**config.mk**
```make
export PLATFORM = ihp-sg13g2
export DESIGN_NAME = wb_arbiter_3x1
export DESIGN_NICKNAME = d
export VERILOG_FILES = /design/src/rtl/wb_arbiter_3x1_pkg.sv /design/src/rtl/mux_3x1_32.sv /design/src/rtl/wb_arbiter_3x1_rr_pick3.sv /design/src/rtl/wb_arbiter_3x1.sv
export SDC_FILE = /design/constraint.sdc
export NUM_CORES = 1
export LEC_CHECK = 0
export BUFFER_PORTS_ARGS = -buffer_cell sg13g2_buf_2
export CAP_MARGIN = 20
export CORE_MARGIN = 25
export CORE_UTILIZATION = 45
export CTS_CLUSTER_SIZE = 5
export DETAILED_ROUTE_END_ITERATION = 10
export PLACE_DENSITY = 0.8
export SETUP_SLACK_MARGIN = 0.3
export SYNTH_ARGS = -nofsm -noshare
export SYNTH_HDL_FRONTEND = slang
export SYNTH_HIERARCHICAL = 1
export SYNTH_SLANG_ARGS = --single-unit
```
**constraint.sdc**
```tcl
create_clock -name clk -period 2.3 [get_ports clk]
set_input_delay 0.46 -clock clk [delete_from_list [all_inputs] [get_ports clk]]
set_output_delay 0.46 -clock clk [all_outputs]
set_load 0.005 [all_outputs]
```
**src/rtl/wb_arbiter_3x1_pkg.sv**
```systemverilog
// Shared encodings for the 3:1 write-back arbiter: mux selects, FSM states and
// the default data width.
package wb_arbiter_3x1_pkg;

    localparam int WIDTH_DEFAULT = 32;

    localparam logic [1:0] SEL_A = 2'b00;
    localparam logic [1:0] SEL_B = 2'b01;
    localparam logic [1:0] SEL_C = 2'b10;

    typedef enum logic {
        ST_IDLE = 1'b0,
        ST_FULL = 1'b1
    } state_t;

endpackage

```
**src/rtl/mux_3x1_32.sv**
```systemverilog
// Shared 3:1 result mux; select 11 is never driven by the arbiter and yields zero.
module MUX_3X1_32
    import wb_arbiter_3x1_pkg::*;
#(
    parameter int WIDTH = WIDTH_DEFAULT
) (
    input  logic [1:0]       i_sel,
    input  logic [WIDTH-1:0] i_d0,
    input  logic [WIDTH-1:0] i_d1,
    input  logic [WIDTH-1:0] i_d2,
    output logic [WIDTH-1:0] o_y
);

    always_comb begin
        o_y = '0;
        case (i_sel)
            SEL_A:   o_y = i_d0;
            SEL_B:   o_y = i_d1;
            SEL_C:   o_y = i_d2;
            default: o_y = '0;
        endcase
    end

endmodule

```
**src/rtl/wb_arbiter_3x1_rr_pick3.sv**
```systemverilog
// Round-robin pick among three eligible requesters; the search starts at the
// requester after the last grant and wraps C->A.
module rr_pick3
    import wb_arbiter_3x1_pkg::*;
(
    input  logic [2:0] i_eligible,
    input  logic [1:0] i_last_grant,
    output logic [2:0] o_winner,
    output logic [1:0] o_sel
);

    always_comb begin
        o_winner = 3'b000;
        o_sel    = SEL_A;
        case (i_last_grant)
            SEL_A: begin
                if (i_eligible[1])      begin o_winner = 3'b010; o_sel = SEL_B; end
                else if (i_eligible[2]) begin o_winner = 3'b100; o_sel = SEL_C; end
                else if (i_eligible[0]) begin o_winner = 3'b001; o_sel = SEL_A; end
            end
            SEL_B: begin
                if (i_eligible[2])      begin o_winner = 3'b100; o_sel = SEL_C; end
                else if (i_eligible[0]) begin o_winner = 3'b001; o_sel = SEL_A; end
                else if (i_eligible[1]) begin o_winner = 3'b010; o_sel = SEL_B; end
            end
            default: begin
                if (i_eligible[0])      begin o_winner = 3'b001; o_sel = SEL_A; end
                else if (i_eligible[1]) begin o_winner = 3'b010; o_sel = SEL_B; end
                else if (i_eligible[2]) begin o_winner = 3'b100; o_sel = SEL_C; end
            end
        endcase
    end

endmodule

```
**src/rtl/wb_arbiter_3x1.sv**
```systemverilog
// Round-robin arbiter in front of the write-back path: captures one requester's
// word per load into a valid/ready output register and acks the winner.
module wb_arbiter_3x1
    import wb_arbiter_3x1_pkg::*;
#(
    parameter int WIDTH = WIDTH_DEFAULT
) (
    input  logic             clk,
    input  logic             rst_n,
    input  logic [2:0]       req,
    input  logic [WIDTH-1:0] data_a,
    input  logic [WIDTH-1:0] data_b,
    input  logic [WIDTH-1:0] data_c,
    output logic [2:0]       ack,
    output logic [1:0]       sel,
    output logic [WIDTH-1:0] out_data,
    output logic             out_valid,
    input  logic             out_ready,
    output logic [15:0]      xfer_cnt
);

    state_t           r_state;
    state_t           w_state_nxt;
    logic [2:0]       r_ack;
    logic [1:0]       r_sel;
    logic [1:0]       r_last;
    logic [WIDTH-1:0] r_data;
    logic [15:0]      r_cnt;

    logic [2:0]       w_elig;
    logic [2:0]       w_win;
    logic [1:0]       w_pick_sel;
    logic [1:0]       w_sel_nxt;
    logic [WIDTH-1:0] w_mux;
    logic             w_load;
    logic             w_xfer;

    // A requester being acked this cycle is masked so a held req is not captured twice.
    assign w_elig = req & ~r_ack;
    assign w_xfer = (r_state == ST_FULL) && out_ready;

    rr_pick3 u_pick (
        .i_eligible   (w_elig),
        .i_last_grant (r_last),
        .o_winner     (w_win),
        .o_sel        (w_pick_sel)
    );

    always_comb begin
        w_state_nxt = r_state;
        w_load      = 1'b0;
        w_sel_nxt   = r_sel;
        case (r_state)
            ST_IDLE: begin
                if (|w_elig) begin
                    w_load      = 1'b1;
                    w_state_nxt = ST_FULL;
                end
            end
            ST_FULL: begin
                if (out_ready) begin
                    if (|w_elig) w_load = 1'b1;
                    else         w_state_nxt = ST_IDLE;
                end
            end
            default: w_state_nxt = ST_IDLE;
        endcase
        if (w_load) w_sel_nxt = w_pick_sel;
    end

    MUX_3X1_32 #(.WIDTH(WIDTH)) u_mux (
        .i_sel (w_sel_nxt),
        .i_d0  (data_a),
        .i_d1  (data_b),
        .i_d2  (data_c),
        .o_y   (w_mux)
    );

    always_ff @(posedge clk or negedge rst_n) begin
        if (!rst_n) r_state <= ST_IDLE;
        else        r_state <= w_state_nxt;
    end

    // last_grant resets to C so that A is searched first after reset.
    always_ff @(posedge clk or negedge rst_n) begin
        if (!rst_n) begin
            r_ack  <= 3'b000;
            r_sel  <= SEL_A;
            r_last <= SEL_C;
            r_data <= '0;
            r_cnt  <= 16'd0;
        end else begin
            r_ack <= w_load ? w_win : 3'b000;
            if (w_load) begin
                r_sel  <= w_sel_nxt;
                r_last <= w_sel_nxt;
                r_data <= w_mux;
            end
            if (w_xfer) r_cnt <= r_cnt + 16'd1;
        end
    end

    assign ack       = r_ack;
    assign sel       = r_sel;
    assign out_data  = r_data;
    assign out_valid = (r_state == ST_FULL);
    assign xfer_cnt  = r_cnt;

endmodule
```
==> summary.log, run 1 <==
[outcome] outcome complete, no violations
[placed_design] number of port buffers 155
[cts] post-CTS setup buffer count 0
[power] PnR Total Power 3.746 mW
[sta] final clock period utilization by the worst path 80.26%
[power] power spent charging and discharging nets 909.2 uW
[worst_setup_path] delay of the slowest critical-path stage 0.20 ns
[sta] Finish-stage setup viols 0
[die] full die area 26760 sq um
[routing] wire per inst 29.70 um
[sta] final setup slack of the worst path 0.4541 ns
[power] power per cell area 507.4 nW/um^2
[worst_setup_path] critical path data required time 2.42 ns
[hold_path] Min-Delay Endpoint xfer_cnt[14]
[flow_run] max cap viols 0
[power] clock share of power 9.1%
[grt] antenna violations before repair 0
[sta] total negative slack 0 ns
[routing] wire length after detailed routing 13660 um
[die] area of the placeable core 12370 sq um
[final_layout] commonest non-fill, non-tap cell in the layout buf_2
[cts] clock slew at reported path FFs 0.05 ns
[cts] number of clock buffers inserted by TritonCTS 9
[grt] wire length of the first global-routing pass 19630 um
[placed_design] # placed instances 450
[worst_setup_path] FF-to-FF path depth 11
[hold_path] worst hold path depth 1
[sta] max-slew headroom at the worst pin 86.42%
[synth] Synth warnings 5
[cts] H-Tree Depth 3
[grt] final global-route overflow total 0
[synth] distinct cell type count after synthesis 22
[power] Worst VDD drop 5.036 mV
[cts] CTS tree built
[routing] total number of vias 2430
[placed_design] placed cell area 7241 sq um
[worst_setup_path] Critical Path Source Type input pin
[cts] CTS Buffer Depth 2
[sta] maximum clock frequency 541.7 MHz
[worst_setup_path] critical path's most frequent cell mux2_1
[cts] hold-fix buffers at CTS 0
[sta] final-report hold violation count 0
[die] site row count 29
[placed_design] DPL Wire Length 11860 um
[worst_setup_path] kind of end point of the critical path register
[final_layout] post-route cell area 7383 sq um
[synth] cell area after synthesis 5804 sq um
[synth] sequential area share after synthesis 46.42%
[cts] Skew-Pair Late Insertion Delay 0.24 ns
[final_layout] fraction of final layout cells sized beyond drive strength 1 37.39%
[die] number of I/O pins 156
[placed_design] Setup WS pre-CTS 0.1221 ns
[routing] iteration count of the initial detailed-routing pass 4
[worst_setup_path] reg-to-reg endpoint out_data[6]
[sta] max-fanout violation count 0
[sta] transition time at the pin with the least slew margin 0.3405 ns
[hold_path] Hold Crit Class register to register
[cts] clock net sink count 55
[worst_setup_path] worst-case register-to-register setup slack 0.56 ns
[final_layout] highest-count cells in the layout ignoring fill and taps 157 x buf_2, 101 x mux2_1, 55 x dfrbpq_1
[power] Switching Share 24.27%
[grt] via count of the first global-routing pass 2732
[synth] post-synthesis cell type with the largest combined area dfrbpq_1
[final_layout] Final Net Count 563
[die] Vert. Die Dim 163.6 um
[grt] pin count of the biggest net entering global routing 9
[final_layout] Ant. Diodes 0
[routing] antenna-violating nets left 0
[cts] clock tree root buffer cell buf_4
[synth] predominant post-synthesis flop cell dfrbpq_1
[synth] Mapped Avg Cell Area 21.42 sq um
[synth] cells taking the most area after synthesis dfrbpq_1 46%, mux2_1 32%, nor2b_1 5.8%
[placed_design] final estimated routing congestion in global placement 0.5519
[hold_path] hold path start xfer_cnt[14]
[die] overall die width 163.6 um
[worst_setup_path] worst flop-to-flop path startpoint ack[1]
[final_layout] Area Overhead vs Synth 27.20%
[synth] register bit count reported by yosys 55
[die] tapcell count 0
[worst_setup_path] slowest stage cell on the critical path mux2_1
[sta] worst clock skew on the final layout 0.005965 ns
[final_layout] Layout Cells excl Fill 460
[worst_setup_path] Crit Path Max Fanout 8
[synth] post-synthesis cell count 271
[power] relative contribution of sequential cells to total power 52.3%
[worst_setup_path] category of the critical setup timing path input pin to register
[grt] global-route usage over all layers 6.819%
[routing] Via density 5.283
[cts] Gates resized, CTS repair 0
[worst_setup_path] ordered list of cells on the worst path buf_2, nor2b_1, nor2b_2, nand2_1, o21ai_1, mux2_1, buf_8, buf_2, buf_1, mux2_1, mux2_1, mux2_1
[synth] proportion of netlist area held by the largest area contributor 46.42%
[sta] Pins Over Slew Limit 0
[routing] Detailed Route Iter0 Violations 118
[sta] Min Clock Period, post-route 1.846 ns
[synth] Mapped Nets 373
[power] cell-internal power 2.836 mW
[power] combinational group share of total power 38.7%
[routing] count of unresolved DRC violations after routing 0
[die] Initial Utilization 46.94%
[worst_setup_path] critical path data arrival time 1.97 ns
[power] static power due to leakage 357.8 nW
[sta] setup repair after global routing missed its margin no
cell families (layout without fill, tap and decap cells):
group,after synthesis,after routing,share of synthesized area [%]
muxes,101,101,31.57
and+or+nand+nor,68,68,11.07
DFF,55,55,46.42
buffers and inverters,25,214,6.002
xor gates and xnor gates,16,16,4.001
AOI/OAI and AO/OA,6,6,0.9378
worst max-delay path, delay by kind of cell:
| kind | cells | cell delay [ns] |
|---|---|---|
| buffers and inverters | 4 | 0.40 |
| AND/OR/NAND/NOR | 3 | 0.39 |
| multiplexers | 4 | 0.60 |
| AO/OA/AOI/OAI | 1 | 0.09 |
layer usage:
layer | share of wire, % | GRT usage, % | vias up | wire length, um
Metal5 | 0 | 0 | - | 0
Metal4 | 0.45 | 0 | 0 | 61
Metal3 | 43 | 10.74 | 18 | 5847
Metal2 | 57 | 17.27 | 1053 | 7756
Metal1 | - | - | 1359 | -
layout make-up:
cell class,count,area (sq um)
flip-flops and latches,55,2694
clock buffers,9,130.6
multi-input cells,191,2767
repair buffers,197,1747
fillers,657,4982
inverters,7,38.10
clock inverters,1,5.443
synth_stat cells, drive strengths merged, types with 3 or more instances:
master	count
mux2	101
dfrbpq	55
nor2b	38
buf	18
xnor2	13
nand2	8
inv	7
nand3	5
nand4	5
and2	4
o21ai	4
xor2	3
metrics by stage:
step	hold slack [ns]	util, %
2_1_floorplan	0.2681	-
3_3_place_gp	0.2692	58.50
3_5_place_dp	0.2841	58.56
4_1_cts	0.2976	59.66
5_1_grt	0.3076	59.71
6_report	0.2928	59.71
flip-flops by register name, indices dropped and copies added (netlist names):
register,flops
out_valid,1
xfer_cnt,16
out_data,32
r_last,1
ack,3
sel,2
how the worst max path moves through the flow:
| stage | from | to | cells after the start |
|---|---|---|---|
| after floorplan | req[1] | out_data[10] | 10 |
| after global placement | req[1] | out_data[17] | 10 |
| after detailed placement | req[1] | out_data[6] | 11 |
| after CTS | req[1] | out_data[6] | 11 |
| after global routing | req[1] | out_data[8] | 12 |
| final | req[1] | out_data[6] | 12 |
power groups by stage:
stage	sequential [mW]	clock, mW	combinational [mW]
after CTS	1.96	0.354	1.48
after floorplan	1.95	0	1.03
after global placement	1.97	0	1.44
after global routing	1.99	0.384	1.59
final	1.96	0.340	1.45
after detailed placement	1.98	0	1.48
(Power assumes the default switching activity.)
==> run 2, diff against run 1 <==
==> constraint.sdc (replaced) <==
create_clock -name clk -period 1.75 [get_ports clk]
set_input_delay 0.35 -clock clk [delete_from_list [all_inputs] [get_ports clk]]
set_output_delay 0.35 -clock clk [all_outputs]
set_load 0.005 [all_outputs]
==> summary.log, run 2 (synthesis gave the netlist of run 1 again) <==
[final_layout] commonest non-fill, non-tap cell in the layout buf_2
[final_layout] flip-flop count of the largest register after layout 32 [unchanged]
[cts] number of clock buffers inserted by TritonCTS 9 [unchanged]
[sta] final setup slack of the worst path 0.2577 ns [-0.1964 ns]
[routing] total number of vias 2555 [+5.1%]
[cts] H-Tree Depth 3 [unchanged]
[sta] transition time at the pin with the least slew margin 0.2398 ns [-0.1006 ns]
[final_layout] Final Net Count 583 [+3.6%]
[power] Worst VDD drop 7.097 mV [+41%]
[sta] maximum clock frequency 670.1 MHz
[final_layout] highest-count cells in the layout ignoring fill and taps 157 x buf_2, 99 x mux2_1, 54 x dfrbpq_1
[sta] max-fanout violation count 0 [unchanged]
[cts] CTS tree built
[grt] global-route usage over all layers 7.051% [+0.23 points]
[cts] hold-fix buffers at CTS 0 [unchanged]
[flow_run] max cap viols 0 [unchanged]
[final_layout] post-route cell area 7864 sq um [+6.5%]
[cts] clock net sink count 55 [unchanged]
[routing] wire length after detailed routing 14310 um [+4.7%]
[cts] clock slew at reported path FFs 0.05 ns [about the same]
[routing] Detailed Route Iter0 Violations 113 [-4.2%]
[sta] Pins Over Slew Limit 0 [unchanged]
[die] site row count 29 [unchanged]
[routing] iteration count of the initial detailed-routing pass 4 [unchanged]
[sta] setup repair after global routing missed its margin yes
[grt] pin count of the biggest net entering global routing 9 [unchanged]
[worst_setup_path] critical path data arrival time 1.61 ns [-0.36 ns]
[final_layout] Layout Cells excl Fill 480 [+4.3%]
[sta] Finish-stage setup viols 0 [unchanged]
[worst_setup_path] Crit Path Max Fanout 7 [-1]
[die] Initial Utilization 46.94% [unchanged]
[outcome] outcome complete, no violations
[power] PnR Total Power 5.356 mW [+43%]
[sta] worst clock skew on the final layout 0.005154 ns [-0.0008114 ns]
[placed_design] placed cell area 7305 sq um [+0.88%]
[die] tapcell count 0 [unchanged]
[routing] antenna-violating nets left 0 [unchanged]
[power] static power due to leakage 344.5 nW [-3.7%]
[sta] max-slew headroom at the worst pin 90.43% [+4.0 points]
[placed_design] final estimated routing congestion in global placement 0.5623 [+1.9%]
[worst_setup_path] kind of end point of the critical path register
[placed_design] number of port buffers 155 [unchanged]
[cts] Skew-Pair Late Insertion Delay 0.23 ns [about the same]
[cts] clock tree root buffer cell buf_4
[placed_design] DPL Wire Length 11900 um [+0.33%]
[grt] via count of the first global-routing pass 2755 [+0.84%]
[final_layout] fraction of final layout cells sized beyond drive strength 1 40.83% [+3.4 points]
[routing] wire per inst 29.81 um [+0.36%]
[sta] Min Clock Period, post-route 1.492 ns
[die] number of I/O pins 156 [unchanged]
[grt] antenna violations before repair 0 [unchanged]
[final_layout] Area Overhead vs Synth 35.48%
[die] full die area 26760 sq um [unchanged]
[sta] total negative slack 0 ns [unchanged]
[grt] wire length of the first global-routing pass 20350 um [+3.7%]
[final_layout] final core occ 63.60% [+3.9 points]
[worst_setup_path] category of the critical setup timing path input pin to register
[worst_setup_path] critical path data required time 1.86 ns [-0.56 ns]
[die] area of the placeable core 12370 sq um [unchanged]
[placed_design] # placed instances 445 [-1.1%]
[cts] CTS Buffer Depth 2 [unchanged]
[hold_path] Hold Crit Class register to register
[sta] final-report hold violation count 0 [unchanged]
[final_layout] Ant. Diodes 0 [unchanged]
[sta] final clock period utilization by the worst path 85.28%
[routing] Via density 5.323 [+0.76%]
[grt] final global-route overflow total 0 [unchanged]
[routing] count of unresolved DRC violations after routing 0 [unchanged]
[die] Vert. Die Dim 163.6 um [unchanged]
[sta] worst-case hold slack 0.2921 ns [-0.0006320 ns]
[worst_setup_path] Critical Path Source Type input pin
[die] overall die width 163.6 um [unchanged]
[power] power per cell area 681.2 nW/um^2 [+34%]
[placed_design] Setup WS pre-CTS -0.03911 ns [-0.1613 ns]
run 2: changes by cell type in the layout (fill, tap and decap cells not counted), moves of 2 or more:
cell | previous run | this run
buf_1 | 38 | 43
buf_16 | 0 | 4
buf_4 | 9 | 12
buf_8 | 2 | 10
mux2_1 | 101 | 99
mux2_2 | 0 | 2
nor2b_1 | 37 | 33
nor2b_2 | 1 | 5
run 2: area by class of cell:
| type | count | area (sq um) |
|---|---|---|
| sequential | 55 | 2696 |
| inverter | 7 | 38.10 |
| fill | 614 | 4502 |
| timing repair buffer | 217 | 2197 |
| clock inverter | 1 | 5.443 |
| clock buffer | 9 | 130.6 |
| multi-input combinational | 191 | 2796 |
run 2: repair_timing:
action                                 4_1_cts  5_1_grt
pin swaps                                    0        1
setup buffers                               14       11
setup endpoints to repair                   30       34
resized for setup                            6       21
endpoints found under the hold margin        0        0
run 2: worst max-delay path, cell delays in order:
cell,delay (ns)
buf_2,0.05
nor2b_2,0.11
buf_1,0.11
nor3_2,0.05
a21oi_2,0.12
mux2_2,0.23
buf_8,0.11
buf_16,0.08
mux2_1,0.13
mux2_1,0.13
mux2_1,0.13
run 2: where the power goes:
group	switching, mW	internal (mW)	total, mW
Sequential	0.215	2.37	2.58
Clock	0.253	0.191	0.444
Combinational	0.812	1.52	2.33
Total	1.28	4.08	5.36
run 2: worst paths after layout:
kind,startpoint,to,slack (ns),depth (start not counted)
worst max-delay path,req[1],out_data[25],0.26,11
worst min-delay path,xfer_cnt[15],xfer_cnt[15],0.29,1
worst max register to register,ack[1],out_data[25],0.27,10
worst min register to register,xfer_cnt[15],xfer_cnt[15],0.29,1
max in group asynchronous,rst_n,xfer_cnt[12],0.93,3
min in group asynchronous,rst_n,out_data[1],0.35,1
run 2: per-layer routing:
metal | track usage (%) | wire [um] | vias up | part of all wire [%]
Metal4 | 0 | 101 | 0 | 0.71
Metal5 | 0 | 0 | - | 0
Metal2 | 18.61 | 8356 | 1121 | 58
Metal1 | - | - | 1403 | -
Metal3 | 10.53 | 5852 | 31 | 41
